`config.mk`:
```
export PLATFORM = asap7
export DESIGN_NAME = up_wishbone_pipelined
export DESIGN_NICKNAME = d
export VERILOG_FILES = /design/src/rtl/up_wishbone_pipelined.sv
export SDC_FILE = /design/constraint.sdc
export NUM_CORES = 1
export LEC_CHECK = 0
export ABC_AREA = 0
export BUFFER_PORTS_ARGS = -buffer_cell BUFx2_ASAP7_75t_R
export CAP_MARGIN = 25
export CELL_PAD_IN_SITES_DETAIL_PLACEMENT = 1
export CELL_PAD_IN_SITES_GLOBAL_PLACEMENT = 1
export CORE_AREA = 1 1 21.1 21.3
export CORNER = TC
export CTS_BUF_LIST = BUFx4_ASAP7_75t_R BUFx8_ASAP7_75t_R
export DETAILED_ROUTE_END_ITERATION = 10
export DIE_AREA = 0 0 22.1 22.3
export PLACE_DENSITY_LB_ADDON = 0.12
export SLEW_MARGIN = 20
export SYNTH_ARGS = -nofsm -noshare
export SYNTH_HDL_FRONTEND = slang
export SYNTH_SLANG_ARGS = --single-unit
```
`constraint.sdc`:
```
# times in ps, capacitances in fF
create_clock -name clk -period 290 [get_ports clk]
set_input_delay 58 -clock clk [delete_from_list [all_inputs] [get_ports clk]]
set_output_delay 58 -clock clk [all_outputs]
set_load 1 [all_outputs]
```
`src/rtl/up_wishbone_pipelined.sv`:
```
// rtl/up_wishbone_pipelined.sv - pipelined Wishbone B4 slave to uP register-bus bridge; optional ack timeout via UP_WISHBONE_TIMEOUT_EN
module up_wishbone_pipelined #(
    parameter int  WISHBONE_ADDRESS_WIDTH = 16,
    parameter int  BUS_WIDTH              = 4,
    parameter int  FIFO_DEPTH             = 4,
    parameter int  TIMEOUT_CYCLES         = 255,
    localparam int UP_ADDR_WIDTH          = WISHBONE_ADDRESS_WIDTH - $clog2(BUS_WIDTH)
) (
    input  logic                              clk,
    input  logic                              rst,
    input  logic                              s_wb_cyc,
    input  logic                              s_wb_stb,
    input  logic                              s_wb_we,
    input  logic [WISHBONE_ADDRESS_WIDTH-1:0] s_wb_addr,
    input  logic [8*BUS_WIDTH-1:0]            s_wb_data_i,
    input  logic [BUS_WIDTH-1:0]              s_wb_sel_i,
    output logic                              s_wb_stall,
    output logic                              s_wb_ack,
    output logic                              s_wb_err,
    output logic [8*BUS_WIDTH-1:0]            s_wb_data_o,
    output logic                              up_rreq,
    input  logic                              up_rack,
    output logic [UP_ADDR_WIDTH-1:0]          up_raddr,
    input  logic [8*BUS_WIDTH-1:0]            up_rdata,
    output logic                              up_wreq,
    input  logic                              up_wack,
    output logic [UP_ADDR_WIDTH-1:0]          up_waddr,
    output logic [8*BUS_WIDTH-1:0]            up_wdata,
    output logic [BUS_WIDTH-1:0]              up_wstrb
);
    localparam int DW  = 8 * BUS_WIDTH;
    localparam int LSB = $clog2(BUS_WIDTH);
    localparam int PW  = $clog2(FIFO_DEPTH);

    typedef enum logic {ST_IDLE = 1'b0, ST_REQ = 1'b1} state_t;

    state_t                   r_state;
    state_t                   w_state_nxt;
    logic                     r_fifo_we   [FIFO_DEPTH];
    logic [UP_ADDR_WIDTH-1:0] r_fifo_addr [FIFO_DEPTH];
    logic [DW-1:0]            r_fifo_data [FIFO_DEPTH];
    logic [BUS_WIDTH-1:0]     r_fifo_sel  [FIFO_DEPTH];
    logic [PW-1:0]            r_wr_ptr;
    logic [PW-1:0]            r_rd_ptr;
    logic [PW:0]              r_count;
    logic                     r_we;
    logic [UP_ADDR_WIDTH-1:0] r_addr;
    logic [DW-1:0]            r_wdata;
    logic [BUS_WIDTH-1:0]     r_wstrb;
    logic                     r_ack;
    logic [DW-1:0]            r_data_o;
    logic                     w_full;
    logic                     w_empty;
    logic                     w_push;
    logic                     w_pop;
    logic                     w_abort;
    logic                     w_match;
    logic                     w_expire;
    logic                     w_done_ack;

    // Reject parameter sets the pointer arithmetic and address split cannot handle
    if (BUS_WIDTH < 1 || (BUS_WIDTH & (BUS_WIDTH - 1)) != 0 ||
        FIFO_DEPTH < 2 || (FIFO_DEPTH & (FIFO_DEPTH - 1)) != 0 ||
        TIMEOUT_CYCLES < 1) begin : g_bad_params
        $error("up_wishbone_pipelined: illegal parameter set");
    end

    // Byte-lane address bits are not forwarded; the uP bus is word addressed
    if (LSB > 0) begin : g_addr_lsb
        logic w_unused_addr_lsb;
        assign w_unused_addr_lsb = ^s_wb_addr[LSB-1:0];
    end

    assign w_full     = (r_count == (PW+1)'(FIFO_DEPTH));
    assign w_empty    = (r_count == '0);
    assign s_wb_stall = w_full | rst;
    assign w_push     = s_wb_cyc & s_wb_stb & ~w_full;
    // Dropping cyc kills everything queued or in flight, but only when there is something to kill
    assign w_abort    = ~s_wb_cyc & (~w_empty | (r_state == ST_REQ));
    assign w_match    = (r_state == ST_REQ) & (r_we ? up_wack : up_rack);

    assign s_wb_ack    = r_ack;
    assign s_wb_data_o = r_data_o;
    assign up_raddr    = r_addr;
    assign up_waddr    = r_addr;
    assign up_wdata    = r_wdata;
    assign up_wstrb    = r_wstrb;

`ifdef UP_WISHBONE_TIMEOUT_EN
    localparam int TW = $clog2(TIMEOUT_CYCLES + 1);

    logic [TW-1:0] r_tmo_cnt;
    logic          r_err;
    logic          w_done_err;

    // Count clocks spent in REQ; cleared whenever a new request is loaded
    always_ff @(posedge clk) begin
        if (rst || w_pop) begin
            r_tmo_cnt <= '0;
        end else if (r_state == ST_REQ && !w_match && !w_expire) begin
            r_tmo_cnt <= r_tmo_cnt + 1'b1;
        end
    end

    assign w_expire   = (r_state == ST_REQ) & (r_tmo_cnt == TW'(TIMEOUT_CYCLES - 1));
    // A matching ack on the expiry edge still wins over the error
    assign w_done_err = ~w_abort & w_expire & ~w_match;

    // Error termination pulse for a request the uP never answered
    always_ff @(posedge clk) begin
        if (rst) begin
            r_err <= 1'b0;
        end else begin
            r_err <= w_done_err;
        end
    end

    assign s_wb_err = r_err;
`else
    assign w_expire = 1'b0;
    assign s_wb_err = 1'b0;
`endif

    // Command FIFO storage; contents are don't-care until the count covers them
    always_ff @(posedge clk) begin
        if (w_push) begin
            r_fifo_we[r_wr_ptr]   <= s_wb_we;
            r_fifo_addr[r_wr_ptr] <= s_wb_addr[WISHBONE_ADDRESS_WIDTH-1:LSB];
            r_fifo_data[r_wr_ptr] <= s_wb_data_i;
            r_fifo_sel[r_wr_ptr]  <= s_wb_sel_i;
        end
    end

    // FIFO pointers and occupancy; an abort flushes like a reset
    always_ff @(posedge clk) begin
        if (rst || w_abort) begin
            r_wr_ptr <= '0;
            r_rd_ptr <= '0;
            r_count  <= '0;
        end else begin
            if (w_push) r_wr_ptr <= r_wr_ptr + 1'b1;
            if (w_pop)  r_rd_ptr <= r_rd_ptr + 1'b1;
            case ({w_push, w_pop})
                2'b10:   r_count <= r_count + 1'b1;
                2'b01:   r_count <= r_count - 1'b1;
                default: r_count <= r_count;
            endcase
        end
    end

    // Issue FSM state register
    always_ff @(posedge clk) begin
        if (rst) begin
            r_state <= ST_IDLE;
        end else begin
            r_state <= w_state_nxt;
        end
    end

    // Issue FSM next state
    always_comb begin
        w_state_nxt = r_state;
        if (w_abort) begin
            w_state_nxt = ST_IDLE;
        end else begin
            case (r_state)
                ST_IDLE: if (!w_empty)            w_state_nxt = ST_REQ;
                ST_REQ:  if (w_match || w_expire) w_state_nxt = ST_IDLE;
                default:                          w_state_nxt = ST_IDLE;
            endcase
        end
    end

    // Issue FSM outputs: FIFO pop, completion strobe and the uP request lines
    always_comb begin
        w_pop      = 1'b0;
        w_done_ack = 1'b0;
        up_rreq    = (r_state == ST_REQ) & ~r_we;
        up_wreq    = (r_state == ST_REQ) & r_we;
        if (!w_abort) begin
            if (r_state == ST_IDLE) begin
                w_pop = ~w_empty;
            end else begin
                w_done_ack = w_match;
            end
        end
    end

    // Load the popped command; reads leave the write channel untouched
    always_ff @(posedge clk) begin
        if (rst) begin
            r_we    <= 1'b0;
            r_addr  <= '0;
            r_wdata <= '0;
            r_wstrb <= '0;
        end else if (w_pop) begin
            r_we   <= r_fifo_we[r_rd_ptr];
            r_addr <= r_fifo_addr[r_rd_ptr];
            if (r_fifo_we[r_rd_ptr]) begin
                r_wdata <= r_fifo_data[r_rd_ptr];
                r_wstrb <= r_fifo_sel[r_rd_ptr];
            end
        end
    end

    // Wishbone ack pulse and read-data capture on a matching uP ack
    always_ff @(posedge clk) begin
        if (rst) begin
            r_ack    <= 1'b0;
            r_data_o <= '0;
        end else begin
            r_ack <= w_done_ack;
            if (w_done_ack && !r_we) begin
                r_data_o <= up_rdata;
            end
        end
    end
endmodule

```
==> impl_metrics.env, run 1 <==
export IMPL_setup_viol=0
export IMPL_ys_seq_elements=298
export IMPL_wl_m2_um=1770
export IMPL_ir_drop_mv=4.51
export IMPL_period_share=0.963
export IMPL_max_freq_ghz=3.58
export IMPL_area_growth_pct=18.8
export IMPL_multiInputGateArea_sq_um=82.4
export IMPL_clockBufferDepth=3
export IMPL_maxCapViolations=0
export IMPL_cts_buffers=37
export IMPL_hold_viol_final=0
export IMPL_rows=74
export IMPL_cp_slowest_cell="DFFHQNx1"
export IMPL_start_util=0.468
export IMPL_maxSlewHeadroom=0.732
export IMPL_critPathCaptureType="output port"
export IMPL_io_buffers=188
export IMPL_fin_ws_ps=10.7
export IMPL_cp_slowest_stage_delay_ps=66
export IMPL_rsz0062_at_grt="yes"
export IMPL_syn_inst=1446
export IMPL_fill_cells=2856
export IMPL_grt_pass1_vias=12400
export IMPL_p_leak_uw=0.210
export IMPL_wl_per_cell_um=2.06
export IMPL_root_buffer="BUFx4"
export IMPL_synth_seq_area_share=0.464
export IMPL_die_y_um=22.3
export IMPL_reg2reg_slack_ps=14
export IMPL_dr_wl_m3_um=1820
export IMPL_fin_skew_ps=7.69
export IMPL_wl_m4_um=250
export IMPL_pre_cts_slack_ps=6.11
export IMPL_clkTransAtPathRegs_ps=15
export IMPL_place_hpwl_um=2550
export IMPL_globalRouteOverflowTotal=0
export IMPL_drv_slew=0
export IMPL_htreeDepth=2
export IMPL_cp_cell_sequence="NAND2x2 -> OAI21x1 -> BUFx3"
export IMPL_grt_pass1_wl_um=6200
export IMPL_die_area_sq_um=493
export IMPL_critical_path_class="flip-flop to output port"
export IMPL_grt_usage=0.0958
export IMPL_cellPowerDensity_nw_per_um2=17000
export IMPL_startpoint_type="flip-flop"
export IMPL_synth_area_sq_um=187
export IMPL_ant_nets=0
export IMPL_min_period_ps=279
export IMPL_crit_family="flip-flops"
export IMPL_cp_buffers_inverters=1
export IMPL_avgSynthCellArea_sq_um=0.130
export IMPL_cp_max_fo=3
export IMPL_core_sq_um=400
export IMPL_tightest_slew_ps=85.7
export IMPL_hold_class="input pin to flip-flop"
export IMPL_crit_arrival_ps=221
export IMPL_drtPass1Iterations=4
export IMPL_grt_max_degree=55
export IMPL_num_antenna_cells=0
export IMPL_p_total_uw=3780
export IMPL_seq_area_sq_um=87.0
export IMPL_outcome="finished clean"
export IMPL_clock_latency_ps=98
export IMPL_drc_errors=0
export IMPL_cts_tree="done"
export IMPL_finalSetupTns_ps=0
export IMPL_yosysUniqueCellTypes=25
export IMPL_die_w_um=22.1
export IMPL_nets=1852
export IMPL_drt_wl_total_um=3990
export IMPL_ys_warn_count=1
export IMPL_crit_required_ps=232
export IMPL_num_vias=13000
export IMPL_cts_sink_count=298
export IMPL_drt_iter0_markers=170
export IMPL_drive_above_1_share=0.378
export IMPL_gp_congestion=0.535
export IMPL_vias_per_cell=6.70
export IMPL_ios=192
export IMPL_synth_nets=1537
==> logic make-up after synthesis <==
| logic type | synth area share |
|---|---|
| flip-flops | 0.464 |
| other | 0.000233 |
| buffers and inverters | 0.0969 |
| AO/OA/AOI/OAI | 0.235 |
| XOR/XNOR | 0.00171 |
| AND/OR/NAND/NOR | 0.203 |
==> cells in the final DEF, fill, tap and decap left out, types with 27 or more instances in the layout <==
| master | synthesis | final |
|---|---|---|
| INVx1 | 161 | 158 |
| BUFx2 | 80 | 338 |
| BUFx8 | 0 | 47 |
| BUFx3 | 19 | 29 |
| NAND2x1 | 142 | 142 |
| DFFHQNx1 | 298 | 295 |
| BUFx6f | 15 | 27 |
| NOR2x1 | 206 | 206 |
| OAI21x1 | 40 | 40 |
| OR2x2 | 37 | 37 |
| AO21x1 | 242 | 242 |
| OA211x2 | 149 | 149 |
==> layer usage <==
metal	share of wire	up-vias	GRT usage
M1	-	5334	-
M2	0.44	7038	0.235
M3	0.46	470	0.183
M4	0.063	145	0.0220
M5	0.036	0	0.0290
M6	0	0	0
M7	0	-	0
==> cell usage after synthesis <==
library cell | n | area [sq um]
NOR2x2 | 1 | 0.146
OAI21x1 | 40 | 4.67
AND3x1 | 6 | 0.525
AOI21x1 | 3 | 0.350
AND3x4 | 5 | 1.02
OR3x1 | 18 | 1.57
BUFx12f | 5 | 1.31
OA211x2 | 149 | 17.4
NAND2x1 | 142 | 12.4
TIELOx1 | 1 | 0.0437
BUFx4f | 1 | 0.117
OA21x2 | 4 | 0.408
AND4x1 | 1 | 0.102
INVx1 | 161 | 7.04
AO21x1 | 242 | 21.2
NOR2x1 | 206 | 18.0
XNOR2x2 | 2 | 0.321
BUFx2 | 80 | 5.83
BUFx3 | 19 | 1.66
BUFx6f | 15 | 2.19
OR4x1 | 2 | 0.204
AND2x2 | 7 | 0.612
NAND2x2 | 1 | 0.146
OR2x2 | 37 | 3.24
DFFHQNx1 | 298 | 86.9
==> what timing repair did <==
item / 4_1_cts / 5_1_grt
setup endpoints to repair: 2 / 2
setup buffers: 3 / 2
gates resized for setup: 2 / 5
hold buffers: 131 / 21
hold endpoints to repair: 238 / 72
==> where the power goes <==
group / internal, uW / total (uW) / switching [uW]
clock network: 655 / 1090 / 436
logic: 484 / 831 / 346
registers: 1670 / 1860 / 190
total: 2810 / 3780 / 972
==> metrics by stage <==
| step | std cells | utilization | instance area, sq um | hold WS, ps |
|---|---|---|---|---|
| after global placement | 1713 | 0.501 | 201 | 69.8 |
| after CTS | 1915 | 0.551 | 221 | 0.0117 |
| after floorplan | 1446 | - | 187 | 52.7 |
| final | 1938 | 0.556 | 223 | 8.60 |
| after global routing | 1938 | 0.556 | 223 | 0.120 |
| after detailed placement | 1713 | 0.501 | 201 | 69.9 |
==> tightest hold or removal path, delay by kind of cell <==
kind,cells,cell delay (ps)
buffers and inverters,3,53
AOI/OAI and AO/OA,1,7
==> state kept, by name (all words and copies together) (netlist names), 2 cells and up, named ones only <==
name / count
r_fifo_addr: 56
r_count: 3
r_rd_ptr: 2
r_fifo_data: 128
r_wr_ptr: 2
up_raddr: 14
up_wstrb: 4
up_wdata: 32
s_wb_data_o: 32
r_fifo_we: 4
r_fifo_sel: 16
==> path summary, 6_finish.rpt <==
kind,cells after the start,to,start
worst max register to register,7,up_wdata[29]$_SDFFE_PP0P_,r_count[0]$_SDFFE_PP0P_
worst min register to register,2,r_fifo_data[1][19]$_DFFE_PP_,r_fifo_data[1][19]$_DFFE_PP_
worst max-delay path,3,s_wb_stall,r_count[1]$_SDFFE_PP0P_
worst min-delay path,4,r_we$_SDFFE_PP0P_,rst
==> cell type report <==
| type | count | share of cell area |
|---|---|---|
| inverters | 161 | 0.0319 |
| repair buffers | 396 | 0.142 |
| multi-input cells | 866 | 0.370 |
| tie cells | 1 | 0.000197 |
| clock buffers | 65 | 0.0452 |
| flip-flops and latches | 298 | 0.391 |
| clock inverters | 3 | 0.000852 |
| well taps | 148 | 0.0194 |
(Power assumes the default switching activity.)
==> run 2, diff against run 1 <==
Settings changed: CAP_MARGIN 25 to unset, CORE_AREA 1 1 21.1 21.3 to 1.2 1.2 21.3 21.5, DIE_AREA 0 0 22.1 22.3 to 0 0 22.5 22.7, GPL_TIMING_DRIVEN set to 0.
==> impl_metrics.env, run 2 (synthesis results as in run 1) <==
export IMPL_hold_viol_final=0
export IMPL_outcome="finished clean"
export IMPL_final_cell_mix="396 x BUFx2, 296 x DFFHQNx1, 242 x AO21x1, 206 x NOR2x1, 159 x INVx1"
export IMPL_globalRouteOverflowTotal=0
export IMPL_num_vias=14000
export IMPL_grt_usage=0.110
export IMPL_clkTransAtPathRegs_ps=17
export IMPL_max_freq_ghz=3.52
export IMPL_startpoint_type="flip-flop"
export IMPL_maxCapViolations=0
export IMPL_nets=1905
export IMPL_maxSlewHeadroom=0.745
export IMPL_place_hpwl_um=3260
export IMPL_stdcell_count=1987
export IMPL_crit_arrival_ps=365
export IMPL_place_inst=1782
export IMPL_ir_drop_mv=4.21
export IMPL_ios=192
export IMPL_die_w_um=22.5
export IMPL_htreeDepth=2
export IMPL_finalSetupTns_ps=0
export IMPL_crit_required_ps=372
export IMPL_root_buffer="BUFx4"
export IMPL_rows=74
export IMPL_start_util=0.468
export IMPL_critPathCaptureType="flip-flop"
export IMPL_setup_viol=0
export IMPL_min_period_ps=284
export IMPL_cp_buffers_inverters=2
export IMPL_period_share=0.978
export IMPL_drt_wl_total_um=4800
export IMPL_drtPass1Iterations=3
export IMPL_cp_max_fo=10
export IMPL_io_buffers=188
export IMPL_cts_buffers=37
export IMPL_core_sq_um=400
export IMPL_mostFrequentLayoutCell="BUFx2"
export IMPL_drt_iter0_markers=224
export IMPL_grt_pass1_wl_um=7160
export IMPL_fin_skew_ps=6.64
export IMPL_drc_errors=0
export IMPL_critical_path_class="flip-flop to flip-flop"
export IMPL_drive_above_1_share=0.393
export IMPL_clockBufferDepth=3
export IMPL_drv_slew=0
export IMPL_crit_family="flip-flops"
export IMPL_clock_latency_ps=97
export IMPL_gp_congestion=0.551
export IMPL_rsz0062_at_grt="yes"
export IMPL_cp_slowest_stage_delay_ps=75
export IMPL_largest_register_ffs=128
export IMPL_cts_sink_count=298
export IMPL_tightest_slew_ps=81.4
export IMPL_cts_tree="done"
export IMPL_die_area_sq_um=511
export IMPL_postLayoutCoreUtil=0.564
export IMPL_p_leak_uw=0.217
export IMPL_die_y_um=22.7
export IMPL_area_growth_pct=20.5
export IMPL_cp_slowest_cell="DFFHQNx2"
export IMPL_cellPowerDensity_nw_per_um2=16800
export IMPL_largestRegisters="r_fifo_data (128), r_fifo_addr (56)"
export IMPL_top_register="r_fifo_data"
export IMPL_vias_per_cell=7.02
export IMPL_grt_max_degree=12
export IMPL_num_antenna_cells=0
export IMPL_wl_per_cell_um=2.42
export IMPL_hold_class="input pin to flip-flop"
export IMPL_ant_nets=0
export IMPL_grt_pass1_vias=13200
export IMPL_cp_cell_sequence="NAND2x2 -> OA21x2 -> AND3x4 -> BUFx6f -> BUFx2 -> AO21x1"
## run 2: cell types whose count changed in the layout (fill, tap and decap cells not counted)
cell and delta:
INVx1 +1, BUFx3 +3, BUFx10 -2, DFFHQNx3 -1
BUFx12f +5, BUFx4 -3, BUFx2 +58, AND2x4 -1
DFFHQNx1 +1, BUFx6f -11, INVx3 -2, AND2x2 +1
## run 2: worst min-delay path, stage by stage
cell	delay, ps
BUFx2	16
BUFx2	22
AO21x1	22
## run 2: area by class of cell
class	instances	area, sq um
Inverter	161	7.07
Clock buffer	62	9.75
Tie cell	1	0.0437
Buffer	120	11.2
Clock inverter	2	0.117
Sequential cell	298	86.9
Multi-Input combinational cell	866	82.3
Tap cell	148	4.32
Timing Repair Buffer	329	24.1
Fill cell	2938	174
## run 2: path summary, 6_finish.rpt
kind	start	end	slack (ps)	cells after the start
setup / recovery	r_count[1]$_SDFFE_PP0P_	r_fifo_addr[2][5]$_DFFE_PP_	6	6
hold / removal	s_wb_data_i[19]	r_fifo_data[2][19]$_DFFE_PP_	7	3
setup reg to reg	r_count[1]$_SDFFE_PP0P_	r_fifo_addr[2][5]$_DFFE_PP_	6	6
hold reg to reg	r_fifo_data[1][30]$_DFFE_PP_	r_fifo_data[1][30]$_DFFE_PP_	70	2
## run 2: metrics by stage
step	total power (uW)	setup slack, ps	hold slack, ps	area (sq um)
floorplan	2560	19.8	52.7	187
global placement	2700	-29.6	69.5	205
detailed placement	2720	-30.8	69.3	205
CTS	3790	0.191	0.0192	223
global route	3900	-3.91	-0.533	226
finish	3790	6.30	6.82	226
## run 2: what timing repair did
item,in CTS,in global routing
cloned,0,0
pin swaps,0,1
hold buffers,95,38
gates resized for setup,6,4
setup buffers,5,3
endpoints found under the setup margin,43,39
endpoints found under the hold margin,239,124
## run 2: where the power goes
group / switching [uW] / internal [uW] / total [uW]
clock: 435 / 636 / 1070
combinational: 366 / 493 / 859
sequential: 190 / 1670 / 1860
## run 2: metal layers
layer,vias up,global-route usage,wire [um]
M1,5436,-,-
M2,7720,0.269,2060
M3,673,0.218,2240
M4,128,0.0259,377
M5,0,0.0252,129
M6,0,0,0
M7,-,0,0
==> run 3, diff against run 2 <==
--- a/config.mk
+++ b/config.mk
@@ -10,9 +10,9 @@
 export CELL_PAD_IN_SITES_DETAIL_PLACEMENT = 1
 export CELL_PAD_IN_SITES_GLOBAL_PLACEMENT = 1
-export CORE_AREA = 1.2 1.2 21.3 21.5
+export CORE_AREA = 1.2 1.2 21.5 21.7
 export CORNER = TC
-export CTS_BUF_LIST = BUFx4_ASAP7_75t_R BUFx8_ASAP7_75t_R
+export CTS_BUF_LIST = BUFx16f_ASAP7_75t_R
 export DETAILED_ROUTE_END_ITERATION = 10
-export DIE_AREA = 0 0 22.5 22.7
+export DIE_AREA = 0 0 22.7 22.9
 export GPL_TIMING_DRIVEN = 0
 export PLACE_DENSITY_LB_ADDON = 0.12
==> constraint.sdc (replaced) <==
# times in ps, capacitances in fF
create_clock -name clk -period 290 [get_ports clk]
set_input_delay 58 -clock clk [delete_from_list [all_inputs] [get_ports clk]]
set_output_delay 58 -clock clk [all_outputs]
set_load 2 [all_outputs]
==> impl_metrics.env, run 3 (synthesis results as in run 1) <==
export IMPL_die_y_um=22.9
export IMPL_ant_nets=0
export IMPL_nets=1750
export IMPL_outcome="finished clean"
export IMPL_place_inst=1784
export IMPL_largest_register_ffs=128
export IMPL_crit_required_ps=356
export IMPL_cellPowerDensity_nw_per_um2=17200
export IMPL_grt_pass1_vias=12500
export IMPL_postLayoutCoreUtil=0.521
export IMPL_num_vias=13100
export IMPL_top_register="r_fifo_data"
export IMPL_rows=75
export IMPL_tightest_slew_ps=80.0
export IMPL_core_sq_um=410
export IMPL_setup_viol=0
export IMPL_stdcell_count=1819
export IMPL_final_design_area_no_fill_sq_um=214
export IMPL_ir_drop_mv=5.93
export IMPL_grt_max_degree=25
export IMPL_gp_congestion=0.553
export IMPL_cp_slowest_cell="DFFHQNx1"
export IMPL_root_buffer="BUFx16f"
export IMPL_die_w_um=22.7
export IMPL_crit_arrival_ps=353
export IMPL_cp_slowest_stage_delay_ps=48
export IMPL_crit_family="buffers and inverters"
export IMPL_ios=192
export IMPL_maxCapViolations=0
export IMPL_wl_per_cell_um=2.53
export IMPL_drv_slew=0
export IMPL_vias_per_cell=7.17
export IMPL_drt_iter0_markers=252
export IMPL_startpoint_type="flip-flop"
export IMPL_fin_skew_ps=8.42
export IMPL_io_buffers=188
export IMPL_period_share=0.988
export IMPL_area_growth_pct=14.1
export IMPL_die_area_sq_um=520
export IMPL_cts_sink_count=298
export IMPL_p_leak_uw=0.206
export IMPL_final_cell_mix="296 x DFFHQNx1, 267 x BUFx2, 242 x AO21x1, 206 x NOR2x1, 163 x INVx1"
export IMPL_drc_errors=0
export IMPL_cts_buffers=18
export IMPL_start_util=0.457
export IMPL_clockBufferDepth=3
export IMPL_place_hpwl_um=3270
export IMPL_drtPass1Iterations=4
export IMPL_placed_area_sq_um=205
export IMPL_num_antenna_cells=0
export IMPL_clkTransAtPathRegs_ps=21
export IMPL_min_period_ps=287
export IMPL_critical_path_class="flip-flop to flip-flop"
export IMPL_grt_usage=0.105
export IMPL_mostFrequentLayoutCell="DFFHQNx1"
export IMPL_hold_class="input pin to flip-flop"
export IMPL_cts_tree="done"
export IMPL_cp_buffers_inverters=3
export IMPL_drive_above_1_share=0.330
export IMPL_globalRouteOverflowTotal=0
export IMPL_drt_wl_total_um=4610
export IMPL_critPathCaptureType="flip-flop"
export IMPL_htreeDepth=1
export IMPL_cp_cell_sequence="BUFx2 -> BUFx3 -> BUFx2 -> OA211x2 -> OR3x1 -> OA211x2"
export IMPL_cp_max_fo=10
export IMPL_max_freq_ghz=3.49
export IMPL_maxSlewHeadroom=0.750
export IMPL_clock_latency_ps=74
export IMPL_grt_pass1_wl_um=6970
export IMPL_largestRegisters="r_fifo_data (128), r_fifo_addr (56)"
export IMPL_hold_viol_final=0
## run 3: report_power, final
part / switching, uW / internal, uW / leakage, uW
clock: 448 / 533 / 0.0119
combinational: 367 / 468 / 0.127
sequential: 192 / 1670 / 0.0665
total: 1010 / 2670 / 0.206
## run 3: routing by layer
layer	vias to the layer above	track usage	routed length, um
M3	604	0.211	2160
M5	2	0.0191	127
M1	5111	-	-
M6	0	0	1
M7	-	0	0
M4	109	0.0271	379
M2	7225	0.252	1940
## run 3: stage by stage
step	worst slack, ps	setup TNS (ps)	total power (uW)	hold slack [ps]
after floorplan	19.8	0	2570	52.7
after global placement	-22.8	-964	2720	69.4
after detailed placement	-26.0	-1169	2730	69.4
after CTS	0.529	0	3690	6.08
after global routing	-0.0331	-0.0331	3780	6.00
final	3.41	0	3670	8.60
## run 3: what timing repair did
item | in CTS | in global routing
resized for setup | 2 | 5
endpoints found under the setup margin | 38 | 67
hold endpoints to repair | 1 | 0
hold buffers | 1 | 0
setup buffers | 3 | 1
## run 3: worst paths after layout
| path | from | cells after the start | slack [ps] | end |
|---|---|---|---|---|
| min | s_wb_data_i[2] | 2 | 9 | r_fifo_data[2][2]$_DFFE_PP_ |
| max reg2reg | r_rd_ptr[0]$_SDFFE_PP0P_ | 6 | 3 | up_raddr[1]$_SDFFE_PP0P_ |
| min reg2reg | r_fifo_data[1][29]$_DFFE_PP_ | 2 | 70 | r_fifo_data[1][29]$_DFFE_PP_ |
| max | r_rd_ptr[0]$_SDFFE_PP0P_ | 6 | 3 | up_raddr[1]$_SDFFE_PP0P_ |
## run 3: layout make-up
type | count | area (sq um)
Timing Repair Buffer | 193 | 14.2
Clock inverter | 8 | 0.598
Tie cell | 1 | 0.0437
Buffer | 120 | 11.2
Tap cell | 150 | 4.37
Inverter | 161 | 7.06
Fill cell | 2841 | 196
Multi-Input combinational cell | 866 | 82.4
Clock buffer | 22 | 7.06
Sequential cell | 298 | 86.9
